The PDK used here is ASAP7 with modified .lib files: the timing, capacitance and power values were changed, while the .lef, .gds and wire RC files are unchanged. All results below are for the modified .lib, and differ from what the original PDK gives.

### src/rtl/switch_control_rr_pkg.sv
// Shared constants, port indices, routing algorithm codes and controller
// state type for the Phoenix switch controller.
package switch_control_rr_pkg;

  localparam int unsigned TAM_FLIT   = 16;
  localparam int unsigned METADEFLIT = TAM_FLIT / 2;
  localparam int unsigned NPORT      = 5;
  localparam int unsigned PIDX_W     = 3;

  localparam int unsigned EAST  = 0;
  localparam int unsigned WEST  = 1;
  localparam int unsigned NORTH = 2;
  localparam int unsigned SOUTH = 3;
  localparam int unsigned LOCAL = 4;

  localparam int unsigned ALGO_XY = 0;
  localparam int unsigned ALGO_YX = 1;
  localparam int unsigned ALGO_WF = 2;

  typedef enum logic [1:0] {
    S_IDLE,
    S_ARB,
    S_ROUTE,
    S_GRANT
  } state_t;

  function automatic logic [NPORT-1:0] port_onehot(input logic [PIDX_W-1:0] idx);
    port_onehot      = '0;
    port_onehot[idx] = 1'b1;
  endfunction

endpackage

### src/rtl/switch_control_rr_route_calc.sv
// Combinational route computation: builds the candidate output set for the
// selected algorithm and returns the first free candidate as a one-hot target.
module route_calc
  import switch_control_rr_pkg::*;
#(
  parameter int unsigned        FLIT_W  = TAM_FLIT,
  parameter logic [FLIT_W-1:0]  ADDRESS = 'h0101,
  parameter int unsigned        ALGO    = ALGO_XY
) (
  input  logic [FLIT_W-1:0] dest,
  input  logic [NPORT-1:0]  out_busy,
  output logic [NPORT-1:0]  target,
  output logic              valid
);

  localparam int unsigned       CW = FLIT_W / 2;
  localparam logic [CW-1:0]     LX = ADDRESS[FLIT_W-1:CW];
  localparam logic [CW-1:0]     LY = ADDRESS[CW-1:0];

  logic [CW-1:0]    w_dx;
  logic [CW-1:0]    w_dy;
  logic             w_east;
  logic             w_west;
  logic             w_north;
  logic             w_south;
  logic [NPORT-1:0] w_cand;
  logic [NPORT-1:0] w_free;

  assign w_dx    = dest[FLIT_W-1:CW];
  assign w_dy    = dest[CW-1:0];
  assign w_east  = w_dx > LX;
  assign w_west  = w_dx < LX;
  assign w_north = w_dy > LY;
  assign w_south = w_dy < LY;

  always_comb begin
    w_cand = '0;
    if (ALGO == ALGO_WF) begin
      if (w_west) begin
        w_cand[WEST] = 1'b1;
      end else if (!(w_east || w_north || w_south)) begin
        w_cand[LOCAL] = 1'b1;
      end else begin
        w_cand[EAST]  = w_east;
        w_cand[NORTH] = w_north;
        w_cand[SOUTH] = w_south;
      end
    end else if (ALGO == ALGO_YX) begin
      if (w_south)      w_cand[SOUTH] = 1'b1;
      else if (w_north) w_cand[NORTH] = 1'b1;
      else if (w_east)  w_cand[EAST]  = 1'b1;
      else if (w_west)  w_cand[WEST]  = 1'b1;
      else              w_cand[LOCAL] = 1'b1;
    end else begin
      if (w_east)       w_cand[EAST]  = 1'b1;
      else if (w_west)  w_cand[WEST]  = 1'b1;
      else if (w_south) w_cand[SOUTH] = 1'b1;
      else if (w_north) w_cand[NORTH] = 1'b1;
      else              w_cand[LOCAL] = 1'b1;
    end
  end

  // XY/YX yield a single candidate, so the E,N,S priority only matters for west-first
  always_comb begin
    w_free = w_cand & ~out_busy;
    target = '0;
    if (w_free[EAST])       target[EAST]  = 1'b1;
    else if (w_free[NORTH]) target[NORTH] = 1'b1;
    else if (w_free[SOUTH]) target[SOUTH] = 1'b1;
    else if (w_free[WEST])  target[WEST]  = 1'b1;
    else if (w_free[LOCAL]) target[LOCAL] = 1'b1;
    valid = |w_free;
  end

endmodule

### src/rtl/switch_control_rr.sv
// Phoenix NoC switch controller: round-robin header arbitration, route
// computation and output allocation held until the owning input releases.
module switch_control_rr
  import switch_control_rr_pkg::*;
#(
  parameter int unsigned       FLIT_W  = TAM_FLIT,
  parameter logic [FLIT_W-1:0] ADDRESS = 'h0101,
  parameter int unsigned       ALGO    = ALGO_XY
) (
  input  logic                      clock,
  input  logic                      reset,
  input  logic [NPORT-1:0]          h,
  input  logic [NPORT*FLIT_W-1:0]   data_in,
  input  logic [NPORT-1:0]          release_in,
  output logic [NPORT-1:0]          ack_h,
  output logic [NPORT-1:0]          out_busy,
  output logic [NPORT*PIDX_W-1:0]   out_src,
  output logic [NPORT-1:0]          in_busy
);

  state_t              r_state;
  state_t              w_next;
  logic [PIDX_W-1:0]   r_last;
  logic [PIDX_W-1:0]   r_sel;
  logic [FLIT_W-1:0]   r_dest;
  logic [NPORT-1:0]    r_target;
  logic [NPORT-1:0]    r_out_busy;
  logic [NPORT-1:0]    r_in_busy;
  logic [PIDX_W-1:0]   r_out_src [NPORT];

  logic [NPORT-1:0]    w_elig;
  logic [PIDX_W-1:0]   w_scan;
  logic [PIDX_W-1:0]   w_arb_sel;
  logic                w_arb_found;
  logic [NPORT-1:0]    w_rt_target;
  logic                w_rt_valid;

  assign w_elig = h & ~r_in_busy;

  always_comb begin
    w_arb_found = 1'b0;
    w_arb_sel   = '0;
    w_scan      = '0;
    for (int unsigned k = 1; k <= NPORT; k++) begin
      w_scan = PIDX_W'((32'(r_last) + k) % NPORT);
      if (!w_arb_found && w_elig[w_scan]) begin
        w_arb_found = 1'b1;
        w_arb_sel   = w_scan;
      end
    end
  end

  route_calc #(
    .FLIT_W  (FLIT_W),
    .ADDRESS (ADDRESS),
    .ALGO    (ALGO)
  ) u_route (
    .dest     (r_dest),
    .out_busy (r_out_busy),
    .target   (w_rt_target),
    .valid    (w_rt_valid)
  );

  always_ff @(posedge clock) begin
    if (reset) r_state <= S_IDLE;
    else       r_state <= w_next;
  end

  always_comb begin
    w_next = r_state;
    ack_h  = '0;
    case (r_state)
      S_IDLE:  if (|w_elig) w_next = S_ARB;
      S_ARB:   w_next = w_arb_found ? S_ROUTE : S_IDLE;
      S_ROUTE: w_next = w_rt_valid ? S_GRANT : S_IDLE;
      S_GRANT: begin
        ack_h  = port_onehot(r_sel);
        w_next = S_IDLE;
      end
      default: w_next = S_IDLE;
    endcase
  end

  // Releases are applied before the grant so a grant always wins on shared
  // bits; the target was chosen from pre-release busy flags, so no output
  // can be released and granted together.
  always_ff @(posedge clock) begin
    if (reset) begin
      r_last     <= PIDX_W'(LOCAL);
      r_sel      <= '0;
      r_dest     <= '0;
      r_target   <= '0;
      r_out_busy <= '0;
      r_in_busy  <= '0;
      for (int unsigned o = 0; o < NPORT; o++) r_out_src[o] <= '0;
    end else begin
      for (int unsigned o = 0; o < NPORT; o++) begin
        if (r_out_busy[o] && release_in[r_out_src[o]] && r_in_busy[r_out_src[o]])
          r_out_busy[o] <= 1'b0;
      end
      for (int unsigned i = 0; i < NPORT; i++) begin
        if (release_in[i]) r_in_busy[i] <= 1'b0;
      end
      if (r_state == S_ARB && w_arb_found) begin
        r_sel  <= w_arb_sel;
        r_last <= w_arb_sel;
        r_dest <= data_in[w_arb_sel*FLIT_W +: FLIT_W];
      end
      if (r_state == S_ROUTE) r_target <= w_rt_target;
      if (r_state == S_GRANT) begin
        for (int unsigned o = 0; o < NPORT; o++) begin
          if (r_target[o]) begin
            r_out_busy[o] <= 1'b1;
            r_out_src[o]  <= r_sel;
          end
        end
        r_in_busy[r_sel] <= 1'b1;
      end
    end
  end

  assign out_busy = r_out_busy;
  assign in_busy  = r_in_busy;

  always_comb begin
    out_src = '0;
    for (int unsigned o = 0; o < NPORT; o++) out_src[o*PIDX_W +: PIDX_W] = r_out_src[o];
  end

endmodule

### config.mk
export PLATFORM = asap7
export DESIGN_NAME = switch_control_rr
export DESIGN_NICKNAME = d
export VERILOG_FILES = /design/src/rtl/switch_control_rr_pkg.sv /design/src/rtl/switch_control_rr_route_calc.sv /design/src/rtl/switch_control_rr.sv
export SDC_FILE = /design/constraint.sdc
export NUM_CORES = 1
export LEC_CHECK = 0
export BC_NLDM_LIB_FILES = /design/modified/asap7sc7p5t_AO_RVT_FF_nldm_211120.lib /design/modified/asap7sc7p5t_INVBUF_RVT_FF_nldm_220122.lib /design/modified/asap7sc7p5t_OA_RVT_FF_nldm_211120.lib /design/modified/asap7sc7p5t_SIMPLE_RVT_FF_nldm_211120.lib /design/modified/asap7sc7p5t_SEQ_RVT_FF_nldm_220123.lib
export BUFFER_PORTS_ARGS = -buffer_cell BUFx3_ASAP7_75t_R
export CAP_MARGIN = 20
export CORE_ASPECT_RATIO = 0.6
export CORE_UTILIZATION = 45
export CORNER = BC
export CTS_CLUSTER_DIAMETER = 15
export DETAILED_ROUTE_END_ITERATION = 6
export GPL_ROUTABILITY_DRIVEN = 1
export PLACE_DENSITY = 0.67
export SYNTH_ARGS = -nofsm -noshare
export SYNTH_HDL_FRONTEND = slang
export SYNTH_HIERARCHICAL = 1
export SYNTH_MINIMUM_KEEP_SIZE = 0
export SYNTH_SLANG_ARGS = --single-unit
### constraint.sdc
# times in ps, capacitances in fF
create_clock -name clock -period 915 [get_ports clock]
set_input_delay 137.25 -clock clock [delete_from_list [all_inputs] [get_ports clock]]
set_output_delay 137.25 -clock clock [all_outputs]
set_load 1 [all_outputs]
### asap7_excerpts/config.mk
# Some lines of asap7/config.mk
# A value set with ?= is a default, which the design's own settings replace.
export DONT_USE_CELLS          = *x1p*_ASAP7* *xp*_ASAP7*
export DONT_USE_CELLS          += SDF* ICG*
export MIN_ROUTING_LAYER       ?= M2
export MIN_CLK_ROUTING_LAYER   ?= M4
export MAX_ROUTING_LAYER       ?= M7
### asap7_excerpts/tech.lef
# Some lines of asap7/lef/asap7_tech_1x_201209.lef
LAYER M2
  TYPE ROUTING ;
  DIRECTION HORIZONTAL ;
  WIDTH 0.018 ;
  PITCH 0.045 0.036 ;
END M2
LAYER M3
  TYPE ROUTING ;
  DIRECTION VERTICAL ;
  PITCH 0.036 ;
  WIDTH 0.018 ;
END M3
LAYER M4
  TYPE ROUTING ;
  DIRECTION HORIZONTAL ;
  PITCH 0.048 ;
  WIDTH 0.024 ;
END M4
LAYER M5
  TYPE ROUTING ;
  DIRECTION VERTICAL ;
  PITCH 0.048 ;
  WIDTH 0.024 ;
END M5
LAYER M6
  TYPE ROUTING ;
  DIRECTION HORIZONTAL ;
  PITCH 0.064 ;
  WIDTH 0.032 ;
END M6
LAYER M7
  TYPE ROUTING ;
  DIRECTION VERTICAL ;
  PITCH 0.064 ;
  WIDTH 0.032 ;
  TYPE ROUTING ;
  DIRECTION VERTICAL ;
END M7
# Some lines of asap7/lef/asap7sc7p5t_28_R_1x_220121a.lef
SITE asap7sc7p5t
  CLASS CORE ;
  SIZE 0.054 BY 0.270 ;
END asap7sc7p5t
### asap7_excerpts/setRC.tcl
# Some lines of asap7/setRC.tcl
# kohm/um and fF/um, for estimates until the routed wires are extracted.
set_layer_rc -layer M2 -resistance 4.62311E-02 -capacitance 1.84542E-01
set_layer_rc -layer M3 -resistance 3.63251E-02 -capacitance 1.53955E-01
set_layer_rc -layer M4 -resistance 2.03083E-02 -capacitance 1.89434E-01
set_layer_rc -layer M5 -resistance 1.93005E-02 -capacitance 1.71593E-01
set_layer_rc -layer M6 -resistance 1.18619E-02 -capacitance 1.76146E-01
set_layer_rc -layer M7 -resistance 1.25311E-02 -capacitance 1.47030E-01
set_wire_rc -signal -resistance 3.23151E-02 -capacitance 1.73323E-01
set_wire_rc -clock -resistance 5.13971E-02 -capacitance 1.44549E-01
### asap7_excerpts/modified/cells.lib
/* modified .lib (not the original values) */
/* Excerpt of the modified library that the flow read. It holds, for a selection of cell families,
   the type with the most total area after synthesis. It also covers part of the worst setup path
   after synthesis. Some of that path's arcs have their delay table, with only the index points near
   the path's slews and loads. Where several tables fit an arc's edges, the slowest sets its delay;
   tables that set no delay on this path are left out. Further tables are examples, with their first
   few index points only. Units and nominal conditions, the same in each file, are given once. Other
   cells, attributes and tables are omitted. */
/* /design/modified/asap7sc7p5t_AO_RVT_FF_nldm_211120.lib (modified) */
library (asap7sc7p5t_AO_RVT_FF_nldm_211120) {
  delay_model : table_lookup;
  capacitive_load_unit (1,ff);
  leakage_power_unit : "1pW";
  time_unit : "1ps";
  voltage_unit : "1V";
  nom_voltage : 0.77;
  lu_table_template (delay_template_7x7_x1) {
    variable_1 : input_net_transition;
    variable_2 : total_output_net_capacitance;
  }
  power_lut_template (power_template_7x7_x1) {
    variable_1 : input_transition_time;
    variable_2 : total_output_net_capacitance;
  }
  cell (AOI221x1_ASAP7_75t_R) {
    area : 0.20412;
    leakage_power () {
      value : 80.7865;
    }
    pin (Y) {
      direction : output;
      function : "(!A1 * !B1 * !C) + (!A1 * !B2 * !C) + (!A2 * !B1 * !C) + (!A2 * !B2 * !C)";
      max_capacitance : 46.08;
      timing () {
        related_pin : "A1";
        timing_sense : negative_unate;
        timing_type : combinational;
        cell_rise (delay_template_7x7_x1) {
          index_1 ("5, 10, 20");
          index_2 ("0.72, 1.44, 2.88");
          values ( \
            "15.191, 19.327, 27.4617", \
            "16.7031, 20.8914, 29.0607", \
            "19.023, 23.5163, 31.8218" \
          );
        }
      }
      internal_power () {
        related_pin : "C";
        when : "(!A1 * !A2 * !B1 * !B2)";
        rise_power (power_template_7x7_x1) {
          index_1 ("5, 10");
          index_2 ("0.72, 1.44");
          values ( \
            "0.21757, 0.220222", \
            "0.212254, 0.214996" \
          );
        }
      }
    }
    pin (A1) {
      direction : input;
      capacitance : 0.965906;
    }
    pin (A2) {
      direction : input;
      capacitance : 0.920412;
    }
    pin (B1) {
      direction : input;
      capacitance : 0.968277;
    }
    pin (B2) {
      direction : input;
      capacitance : 0.927826;
    }
    pin (C) {
      direction : input;
      capacitance : 0.943808;
    }
  }
}
/* /design/modified/asap7sc7p5t_INVBUF_RVT_FF_nldm_220122.lib (modified) */
library (asap7sc7p5t_INVBUF_RVT_FF_nldm_211120) {
  lu_table_template (delay_template_7x7_x1) {
    variable_1 : input_net_transition;
    variable_2 : total_output_net_capacitance;
  }
  cell (BUFx12f_ASAP7_75t_R) {
    area : 0.26244;
    pin (Y) {
      direction : output;
      function : "A";
      max_capacitance : 368.64;
      timing () {
        related_pin : "A";
        timing_sense : positive_unate;
        timing_type : combinational;
        cell_fall (delay_template_7x7_x1) {
          index_1 ("10, 20");
          index_2 ("5.76, 11.52");
          values ( \
            "19.1196, 21.5321", \
            "23.2733, 25.7044" \
          );
        }
      }
    }
    pin (A) {
      direction : input;
      capacitance : 2.18547;
    }
  }
  cell (BUFx2_ASAP7_75t_R) {
    area : 0.0729;
    leakage_power () {
      value : 86.9786;
    }
    pin (Y) {
      direction : output;
      function : "A";
      max_capacitance : 92.16;
    }
    pin (A) {
      direction : input;
      capacitance : 0.484715;
    }
  }
  cell (INVx1_ASAP7_75t_R) {
    area : 0.04374;
    leakage_power () {
      value : 31.6377;
    }
    pin (Y) {
      direction : output;
      function : "!A";
      max_capacitance : 46.08;
      timing () {
        related_pin : "A";
        timing_sense : negative_unate;
        timing_type : combinational;
        cell_rise (delay_template_7x7_x1) {
          index_1 ("5, 10, 20");
          index_2 ("0.72, 1.44, 2.88");
          values ( \
            "9.47243, 13.0742, 20.127", \
            "12.168, 16.1412, 23.1623", \
            "15.9829, 21.2605, 29.5767" \
          );
        }
      }
    }
    pin (A) {
      direction : input;
      capacitance : 0.55381;
    }
  }
}
/* /design/modified/asap7sc7p5t_OA_RVT_FF_nldm_211120.lib (modified) */
library (asap7sc7p5t_OA_RVT_FF_nldm_211120) {
  lu_table_template (delay_template_7x7_x1) {
    variable_1 : input_net_transition;
    variable_2 : total_output_net_capacitance;
  }
  power_lut_template (power_template_7x7_x1) {
    variable_1 : input_transition_time;
    variable_2 : total_output_net_capacitance;
  }
  cell (OA211x2_ASAP7_75t_R) {
    area : 0.11664;
    leakage_power () {
      value : 81.3038;
    }
    pin (Y) {
      direction : output;
      function : "(A1 * B * C) + (A2 * B * C)";
      max_capacitance : 92.16;
      internal_power () {
        related_pin : "C";
        when : "(!A1 * A2 * B)";
        rise_power (power_template_7x7_x1) {
          index_1 ("5, 10");
          index_2 ("1.44, 2.88, 5.76");
          values ( \
            "0.227359, 0.233302, 0.24245", \
            "0.22525, 0.230993, 0.24022" \
          );
        }
      }
    }
    pin (A1) {
      direction : input;
      capacitance : 0.400463;
    }
    pin (A2) {
      direction : input;
      capacitance : 0.42211;
    }
    pin (B) {
      direction : input;
      capacitance : 0.323393;
    }
    pin (C) {
      direction : input;
      capacitance : 0.330973;
    }
  }
  cell (OA21x2_ASAP7_75t_R) {
    area : 0.10206;
    pin (Y) {
      direction : output;
      function : "(A1 * B) + (A2 * B)";
      max_capacitance : 92.16;
      timing () {
        related_pin : "B";
        timing_sense : positive_unate;
        timing_type : combinational;
        when : "(A1 * A2)";
        cell_fall (delay_template_7x7_x1) {
          index_1 ("10, 20, 40");
          index_2 ("1.44, 2.88, 5.76");
          values ( \
            "28.9772, 33.1963, 40.6845", \
            "35.245, 39.5406, 47.0594", \
            "44.5975, 49.0799, 56.7918" \
          );
        }
      }
      timing () {
        related_pin : "B";
        timing_sense : positive_unate;
        timing_type : combinational;
        when : "(A1 * !A2)";
        cell_fall (delay_template_7x7_x1) {
          index_1 ("5, 10, 20, 40");
          index_2 ("1.44, 2.88");
          values ( \
            "25.5586, 29.9929", \
            "28.9485, 33.3851", \
            "35.3113, 39.7891", \
            "44.4645, 49.2355" \
          );
        }
      }
    }
    pin (A1) {
      direction : input;
      capacitance : 0.457584;
    }
    pin (A2) {
      direction : input;
      capacitance : 0.479883;
    }
    pin (B) {
      direction : input;
      capacitance : 0.470878;
    }
  }
}
/* /design/modified/asap7sc7p5t_SIMPLE_RVT_FF_nldm_211120.lib (modified) */
library (asap7sc7p5t_SIMPLE_RVT_FF_nldm_250407) {
  lu_table_template (delay_template_7x7) {
    variable_1 : input_net_transition;
    variable_2 : total_output_net_capacitance;
  }
  cell (AND2x2_ASAP7_75t_R) {
    area : 0.08748;
    pin (Y) {
      direction : output;
      function : "(A * B)";
      max_capacitance : 92.16;
      timing () {
        related_pin : "B";
        timing_sense : positive_unate;
        timing_type : combinational;
        cell_fall (delay_template_7x7) {
          index_1 ("5, 10, 20");
          index_2 ("1.44, 2.88");
          values ( \
            "26.6052, 30.8897", \
            "29.7416, 34.0265", \
            "35.8499, 40.1056" \
          );
        }
      }
    }
    pin (A) {
      direction : input;
      capacitance : 0.531595;
    }
    pin (B) {
      direction : input;
      capacitance : 0.54239;
    }
  }
  cell (AND4x1_ASAP7_75t_R) {
    area : 0.10206;
    cell_leakage_power : 87.0141;
    leakage_power () {
      value : 87.0141;
    }
    pin (Y) {
      direction : output;
      function : "(A * B * C * D)";
      max_capacitance : 46.08;
    }
    pin (A) {
      direction : input;
      capacitance : 0.618135;
    }
    pin (B) {
      direction : input;
      capacitance : 0.577027;
    }
    pin (C) {
      direction : input;
      capacitance : 0.575384;
    }
    pin (D) {
      direction : input;
      capacitance : 0.592253;
    }
  }
  cell (NAND2x1_ASAP7_75t_R) {
    area : 0.08748;
    cell_leakage_power : 70.1019;
    leakage_power () {
      value : 70.1019;
    }
    pin (Y) {
      direction : output;
      function : "(!A) + (!B)";
      max_capacitance : 46.08;
      timing () {
        related_pin : "A";
        timing_sense : negative_unate;
        timing_type : combinational;
        cell_rise (delay_template_7x7) {
          index_1 ("5, 10, 20");
          index_2 ("0.72, 1.44");
          values ( \
            "9.22838, 11.6111", \
            "11.1788, 13.5758", \
            "14.6302, 17.4822" \
          );
        }
      }
    }
    pin (A) {
      direction : input;
      capacitance : 1.06819;
    }
    pin (B) {
      direction : input;
      capacitance : 1.06974;
    }
  }
  cell (NOR2x1_ASAP7_75t_R) {
    area : 0.08748;
    cell_leakage_power : 55.0475;
    leakage_power () {
      value : 55.0475;
    }
    pin (Y) {
      direction : output;
      function : "(!A * !B)";
      max_capacitance : 46.08;
      timing () {
        related_pin : "A";
        timing_sense : negative_unate;
        timing_type : combinational;
        cell_rise (delay_template_7x7) {
          index_1 ("5, 10, 20");
          index_2 ("0.72, 1.44");
          values ( \
            "7.75681, 9.91643", \
            "9.1501, 11.3786", \
            "10.9451, 13.6021" \
          );
        }
      }
    }
    pin (A) {
      direction : input;
      capacitance : 0.882446;
    }
    pin (B) {
      direction : input;
      capacitance : 0.894394;
    }
  }
  cell (OR4x1_ASAP7_75t_R) {
    area : 0.10206;
    cell_leakage_power : 103.118;
    leakage_power () {
      value : 103.118;
    }
    pin (Y) {
      direction : output;
      function : "(A) + (B) + (C) + (D)";
      max_capacitance : 46.08;
      timing () {
        related_pin : "C";
        timing_sense : positive_unate;
        timing_type : combinational;
        cell_fall (delay_template_7x7) {
          index_1 ("10, 20, 40");
          index_2 ("0.72, 1.44, 2.88");
          values ( \
            "51.2907, 56.9715, 66.2967", \
            "54.7894, 60.4631, 69.7889", \
            "60.6803, 66.5684, 76.011" \
          );
        }
      }
    }
    pin (A) {
      direction : input;
      capacitance : 0.663499;
    }
    pin (B) {
      direction : input;
      capacitance : 0.619781;
    }
    pin (C) {
      direction : input;
      capacitance : 0.618457;
    }
    pin (D) {
      direction : input;
      capacitance : 0.636747;
    }
  }
  cell (XNOR2x2_ASAP7_75t_R) {
    area : 0.16038;
    cell_leakage_power : 157.452;
    leakage_power () {
      value : 157.452;
    }
    pin (Y) {
      direction : output;
      function : "(A * B) + (!A * !B)";
      max_capacitance : 92.16;
      timing () {
        related_pin : "A";
        timing_sense : non_unate;
        timing_type : combinational;
        cell_rise (delay_template_7x7) {
          index_1 ("5, 10, 20");
          index_2 ("1.44, 2.88, 5.76");
          values ( \
            "26.7485, 29.6735, 34.9248", \
            "28.239, 31.1709, 36.417", \
            "30.8476, 33.7758, 39.0354" \
          );
        }
      }
    }
    pin (A) {
      direction : input;
      capacitance : 1.11471;
    }
    pin (B) {
      direction : input;
      capacitance : 1.04477;
    }
  }
}
/* /design/modified/asap7sc7p5t_SEQ_RVT_FF_nldm_220123.lib (modified) */
library (asap7sc7p5t_SEQ_RVT_FF_nldm_220123) {
  lu_table_template (delay_template_7x7) {
    variable_1 : input_net_transition;
    variable_2 : total_output_net_capacitance;
  }
  power_lut_template (passive_power_template_7x1) {
    variable_1 : input_transition_time;
  }
  cell (DFFHQNx1_ASAP7_75t_R) {
    area : 0.2916;
    leakage_power () {
      value : 111.517;
    }
    pin (QN) {
      direction : output;
      function : "IQN";
      max_capacitance : 46.08;
      timing () {
        related_pin : "CLK";
        timing_sense : non_unate;
        timing_type : rising_edge;
        cell_rise (delay_template_7x7) {
          index_1 ("5, 10");
          index_2 ("0.72, 1.44");
          values ( \
            "47.2569, 51.9207", \
            "49.4589, 54.067" \
          );
        }
      }
    }
    pin (CLK) {
      direction : input;
      capacitance : 0.574211;
      internal_power () {
        when : "(!D * !QN)";
        fall_power (passive_power_template_7x1) {
          index_1 ("5, 10");
          values ( \
            "0.554753, 0.550275" \
          );
        }
      }
    }
    pin (D) {
      direction : input;
      capacitance : 0.683485;
    }
    ff (IQN,IQNN) {
      clocked_on : "CLK";
      next_state : "!D";
    }
  }
}
# results with the modified .lib
# == Yosys cells after proc, flatten, opt, wreduce, memory -nomap -nowiden ==
# Memory sizes are Yosys's and may differ from the RTL's.
# Index checks and enable logic that the tools add are counted.
# classes
addsub,5
div,5
order_cmp,16
n_eq_ne,4
shifts,1
n_mux,116
bitwise_logic,10
reduce_logical,23
# ops
op,count
$mod A32 B3 Y32 const B,5
$shiftx A80 B8 Y16,1
$mux W1,79
$bmux W1 S3,15
$lt A3 B4 Y1 const B,11
$mux W3,11
$gt A8 B1 Y1 const B,2
$logic_and A1 B1 Y1,16
$lt A8 B1 Y1 const B,2
$mux W5,3
$and A5 B5 Y5,2
$not A5 Y5,2
$reduce_or A5 Y1,2
$add A3 B2 Y4 const B,2
$add A3 B3 Y4 const B,2
$mux W2,4
$mux W4,2
$pmux W2 S4,1
$or A1 B1 Y1,5
$or A5 B5 Y5,1
$add A3 B1 Y4 const B,1
$eq A2 B2 Y1 const B,2
$logic_not A1 Y1,4
$demux W1 S3,1
4 further kinds,4
# word_totals
ff_bits,39
ram_bits,15
in_bits,92
word_cells,188
mem_count,1
# memory_table
name,words,width,rd,rd_clocked_by_memory_dff,wr,line,text
r_out_src,5,3,5,0,5,switch_control_rr.sv:29,logic [PIDX_W-1:0] r_out_src [NPORT];

# == Depth between registers and ports, before layout ==
# depth
word_depth,19
depth_mapped,14
mapped_depth_nobuf,9

# == Hierarchy ==
# Netlist, hierarchy kept.
# by_module_without_submodules
module,n_inst,cells_each,area_per_inst_um2,seq_area_each_um2
switch_control_rr,1,528,65.391,15.163
route_calc,1,20,1.808,0.000

# == Worst setup path before layout ==
# Ideal clock, no wire load.
# synth_path
path_type,input to register
start,input port h[3]
end,register r_dest[12]
arrival_time_ps,625.5
t_required_ps,905.1
slack_ps,279.6
stages,12
path_buffers,3
path_cell_list,AND2x2 -> OA211x2 -> OR3x1 -> OA21x2 -> OR4x1 -> OR4x1 -> OA21x2 -> BUFx6f -> BUFx12f -> OR4x1 -> OA211x2 -> BUFx6f
# synth_between
elab_chain_cells,17
word_cells_on_any_way,31
classes_between,1 x shift; 20 x mux; 1 x bitwise; 9 x reduce/logical
# synth_rtl
element,line,text
"start, declared",switch_control_rr.sv:12,"input logic [NPORT-1:0] h,"
$and A5 B5 Y5 (*),switch_control_rr.sv:38,assign w_elig = h & ~r_in_busy;
$bmux W1 S3,switch_control_rr.sv:46,if (!w_arb_found && w_elig[w_scan]) begin
$mux W1 (implied by the code),switch_control_rr.sv:46,
$mux W1,switch_control_rr.sv:46,
$logic_not A1 Y1,switch_control_rr.sv:46,
$logic_and A1 B1 Y1,switch_control_rr.sv:46,
$mux W1,switch_control_rr.sv:46,
$logic_not A1 Y1,switch_control_rr.sv:46,
$logic_and A1 B1 Y1,switch_control_rr.sv:46,
$mux W1,switch_control_rr.sv:46,
$logic_not A1 Y1,switch_control_rr.sv:46,
$logic_and A1 B1 Y1,switch_control_rr.sv:46,
$mux W1,switch_control_rr.sv:46,
$logic_not A1 Y1,switch_control_rr.sv:46,
$logic_and A1 B1 Y1,switch_control_rr.sv:46,
$mux W3 / $mux W1 (equally long branches),switch_control_rr.sv:46,
$shiftx A80 B8 Y16 / $logic_and A1 B1 Y1 (equally long branches),"switch_control_rr.sv:107, switch_control_rr.sv:104",
"end signal, assigned",switch_control_rr.sv:107,r_dest <= data_in[w_arb_sel*FLIT_W +: FLIT_W];
"end, declared",switch_control_rr.sv:25,logic [FLIT_W-1:0] r_dest;
# Mark *: on every way between the ends. The rest lies on a longest branch, timed or not. The select of a mux whose other input is x is not followed.
# A chain may end at the register's enable or synchronous reset.

# == Worst setup path after layout ==
# layout_path
start,register r_last[0]
end,register r_dest[14]
# layout_between
elab_chain_cells,18
word_cells_on_any_way,40
classes_between,5 x add/sub; 5 x div; 1 x shift; 20 x mux; 9 x reduce/logical
# layout_rtl
element,line,text
"start, declared",switch_control_rr.sv:23,logic [PIDX_W-1:0] r_last;
"start signal, assigned",switch_control_rr.sv:89,r_last <= PIDX_W'(LOCAL);
"start signal, assigned",switch_control_rr.sv:106,r_last <= w_arb_sel;
$add A3 B1 Y4,switch_control_rr.sv:45,w_scan = PIDX_W'((32'(r_last) + k) % NPORT);
$mod A32 B3 Y32,switch_control_rr.sv:45,
$bmux W1 S3,switch_control_rr.sv:46,
$mux W1 (implied by the code),switch_control_rr.sv:46,
$mux W1,switch_control_rr.sv:46,
$logic_not A1 Y1,switch_control_rr.sv:46,
$logic_and A1 B1 Y1,switch_control_rr.sv:46,
$mux W1,switch_control_rr.sv:46,
[2 not listed],n/a,
$mux W1,switch_control_rr.sv:46,
$logic_not A1 Y1,switch_control_rr.sv:46,
$logic_and A1 B1 Y1,switch_control_rr.sv:46,
$mux W1,switch_control_rr.sv:46,
$logic_not A1 Y1,switch_control_rr.sv:46,
$logic_and A1 B1 Y1,switch_control_rr.sv:46,
$mux W3 / $mux W1 (equally long branches),switch_control_rr.sv:46,
$shiftx A80 B8 Y16 / $logic_and A1 B1 Y1 (equally long branches),"switch_control_rr.sv:107, switch_control_rr.sv:104",
# Parallel ways exist; a longest one is shown, timed or not. The select of a mux whose other input is x is not followed.

# == The excerpt's cells in the synthesized netlist ==
# synth_cells_by_type
lib_cell,count,total_area_um2
DFFHQNx1,52,15.163
OA211x2,35,4.082
AOI221x1,18,3.674
AND4x1,33,3.368
NOR2x1,38,3.324
OR4x1,25,2.552
OA21x2,25,2.552
NAND2x1,29,2.537
INVx1,57,2.493
BUFx2,30,2.187
AND2x2,16,1.400
BUFx12f,2,0.525
XNOR2x2,3,0.481
other types (31),185,22.861
all cells,548,67.199

# == Slew, load and delay along the worst setup path after synthesis ==
# Ideal clock, no wire load.
# synth_path_start
path_type,input to register
port_arrival_ps,137.2
# synth_path_arcs
lib_cell,arc,edges,input_transition_ps,fanout,load_fF,cell_delay_ps
AND2x2,B to Y,fall to fall,0.0,4,2.67,27.1
OA211x2,A2 to Y,fall to fall,21.1,1,0.62,51.9
OR3x1,B to Y,fall to fall,19.1,2,1.49,49.4
OA21x2,B to Y,fall to fall,25.1,4,2.42,40.7
OR4x1,B to Y,fall to fall,24.0,2,1.50,60.8
OR4x1,C to Y,fall to fall,28.0,1,0.47,55.1
OA21x2,B to Y,fall to fall,17.4,1,1.12,32.7
BUFx6f,A to Y,fall to fall,15.6,9,7.79,24.4
BUFx12f,A to Y,fall to fall,14.1,10,6.65,21.2
OR4x1,B to Y,fall to fall,9.8,1,0.32,45.6
OA211x2,B to Y,fall to fall,15.5,1,1.12,57.8
BUFx6f,A to Y,fall to fall,21.6,1,0.68,21.4
# synth_path_end
arrival_time_ps,625.5
t_required_ps,905.1
slack_ps,279.6

# results with the modified .lib
==> flow_metrics.env <==
export IMPL_status="complete, no violations"
export IMPL_r2r_setup_slack_ps=179
export IMPL_dr_wl_m3_um=690
export IMPL_drtIter0Drc=180
export IMPL_dr_pass1_iters=4
export IMPL_seq_area_frac_synth_pct=22.6
export IMPL_syn_avg_cell_area_um2=0.123
export IMPL_setup_viol=0
export IMPL_drc=0
export IMPL_num_rows=34
export IMPL_hpwl_um=1290
export IMPL_dpl_worst_slack_ps=181
export IMPL_hold_start="r_out_src[0][11]"
export IMPL_tritoncts="built"
export IMPL_period_needed_ps=736
export IMPL_wl_m4_um=196
export IMPL_cts_sinks=52
export IMPL_wl_m2_um=667
export IMPL_hold_buffers=0
export IMPL_final_common_cell="BUFx3"
export IMPL_antenna_cells=0
export IMPL_die_y_um=11.5
export IMPL_wire_per_inst_um=2.38
export IMPL_cts_max_path_buffers=2
export IMPL_drv_slew=0
export IMPL_ctsHtreeMaxLevel=2
export IMPL_top_layer_used="M5"
export IMPL_nNetsFinal=710
export IMPL_multi_input_area_um2=42.7
export IMPL_synth_xor_area_share_pct=0.716
export IMPL_cp_max_fo=21
export IMPL_grt_pass1_vias=5256
export IMPL_syn_cell_area_um2=67.2
export IMPL_p_clk_share_pct=8.4
export IMPL_crit_required_ps=960
export IMPL_seq_area_um2=15.2
export IMPL_port_buffer_count=121
export IMPL_cts_resized=0
export IMPL_p_leak_uw=0.0501
export IMPL_hold_viol=0
export IMPL_relSlewSlack_pct=26.6
export IMPL_critPathBufInv=1
export IMPL_grt_pass1_wl_um=2580
export IMPL_path_class="register to register"
export IMPL_period_share_pct=80.4
export IMPL_tightestPinTransition_ps=235
export IMPL_ys_seq_elements=52
export IMPL_drt_wl_total_um=1640
export IMPL_worst_path_dominant_cell_family="simple AND/OR/NAND/NOR gates"
export IMPL_reg2reg_depth=9
export IMPL_cp_start_kind="register"
export IMPL_max_cap_violations=0
export IMPL_die_w_um=17.8
export IMPL_finalSetupTns_ps=0
export IMPL_min_path_cells=2
export IMPL_io_pins=122
export IMPL_insertion_delay_ps=63
export IMPL_netlist_instances=548
export IMPL_fin_ws_ps=179
export IMPL_synthFlopType="DFFHQNx1"
export IMPL_cts_root_buf="BUFx4"
export IMPL_track_usage_pct=9.46
export IMPL_n_fill_cell=751
export IMPL_synth_compound_area_share_pct=33.5
export IMPL_cp_depth=9
export IMPL_power_frac_comb_pct=76.5
export IMPL_clock_skew_ps=4.69
export IMPL_peakVddDrop_mv=3.88
export IMPL_ant_nets=0
export IMPL_area_growth_pct=10.7
export IMPL_critical_path_cell_chain="XNOR2x2, OR2x2, AO221x2, AND3x2, AND5x1, OR3x2, INVx1, NAND3x1, OA211x2"
export IMPL_synth_adder_area_share_pct=0
export IMPL_holdWs_ps=74.9
export IMPL_core_area_um2=144
export IMPL_cpPeakStageDelay_ps=130
export IMPL_syn_nets=640
export IMPL_internal_power_uw=416
export IMPL_switchingPower_uw=340
export IMPL_max_freq_mhz=1360
export IMPL_r2r_start="r_last[0]"
export IMPL_synth_comb_area_leader="compound AO/OA/AOI/OAI gates"
export IMPL_power_density_mw_per_mm2=10200
export IMPL_cts_made_buffers=5
export IMPL_critical_path_arrival_ps=781
export IMPL_ys_warnings_count=34
export IMPL_async_flop_share_pct=0
export IMPL_rsz0062_at_grt="false"
export IMPL_cts_clk_slew_worst_paths_ps=32
export IMPL_p_total_uw=756
export IMPL_yosysUniqueCellTypes=44
export IMPL_mostFrequentLayoutCells="126 x BUFx3, 57 x INVx1, 52 x DFFHQNx1"
export IMPL_dieArea_um2=204
export IMPL_utilization_pct=51.6
export IMPL_critPathSlowestCell="DFFHQNx1"
export IMPL_final_layout_size_suffix_gt1_share_pct=42.3
export IMPL_grt_overflow=0
export IMPL_vias=5582
export IMPL_start_util_pct=46.6
export IMPL_endpoint_kind="register"
export IMPL_synthSimpleGateAreaFrac_pct=29.2
export IMPL_place_gp_congestion=0.598
export IMPL_postCtsSetupRepairBufs=0
export IMPL_switching_share_pct=45.0
export IMPL_grt_max_degree=38
export IMPL_routed_via_density=8.13
export IMPL_setup_worst_path_start="r_last[0]"
export IMPL_hold_class="register to register"
export IMPL_p_seq_share_pct=15.1
-- power by group through the flow --
stage	sequential [µW]	clock (µW)	combinational (µW)
2_1_floorplan	104	0	640
6_report	114	63.3	578
3_5_place_dp	117	0	570
3_3_place_gp	117	0	565
4_1_cts	114	63.6	572
5_1_grt	116	65.9	601
-- flip-flops by register name, indices dropped and copies added (netlist names) --
register and count:
r_last 3, r_target 5, out_busy 5, r_state 2, in_busy 5, r_dest 16, r_out_src 15, r_sel 1
-- stage by stage --
stage,instances,cell area (µm²)
2_1_floorplan,548,67.2
3_3_place_gp,679,73.4
3_5_place_dp,679,73.4
4_1_cts,687,74.4
5_1_grt,687,74.4
6_report,687,74.4
-- cells in the mapped netlist, types with 16 or more instances --
| cell type | instances | area share [%] |
|---|---|---|
| INVx1 | 57 | 3.7 |
| AND2x2 | 16 | 2.1 |
| OR3x1 | 17 | 2.2 |
| AOI221x1 | 18 | 5.5 |
| OA211x2 | 35 | 6.1 |
| OA21x2 | 25 | 3.8 |
| DFFHQNx1 | 52 | 23 |
| AND4x1 | 33 | 5.0 |
| AO21x1 | 34 | 4.4 |
| NOR2x1 | 38 | 4.9 |
| OR4x1 | 25 | 3.8 |
| NAND2x1 | 29 | 3.8 |
| BUFx2 | 30 | 3.3 |
| OA31x2 | 17 | 5.5 |
-- logic make-up after synthesis --
kind of cell,after synthesis
simple gates,203
xor+xnor,3
compound gates,169
buf+inv,121
flops,52
-- worst paths after layout --
| kind | endpoint |
|---|---|
| setup reg to reg | r_dest[14] |
| hold reg to reg | r_out_src[0][11] |
| hold / removal | r_out_src[0][11] |
| setup / recovery | r_dest[14] |
-- worst register-to-register path, stage by stage, from the launching register on --
cell and delay [ps]:
DFFHQNx1 130, XNOR2x2 69, OR2x2 46, AO221x2 42, AND3x2 54, AND5x1 72
OR3x2 83, INVx1 74, NAND3x1 74, OA211x2 74
-- layout make-up --
class                           count  area share [%]
Multi-Input combinational cell    375            57.4
Clock inverter                      2           0.274
Tap cell                           68            2.67
Timing Repair Buffer              126            14.8
Sequential cell                    52            20.4
Clock buffer                        6            1.00
Inverter                           58            3.47
-- per-layer routing --
| layer | vias to the layer above | global-route usage (%) |
|---|---|---|
| M1 | 2140 | - |
| M2 | 2937 | 23.9 |
| M3 | 413 | 16.2 |
| M4 | 92 | 3.23 |
| M5 | 0 | 3.11 |
| M6 | 0 | 0 |
| M7 | - | 0 |
(Power assumes the default switching activity.)
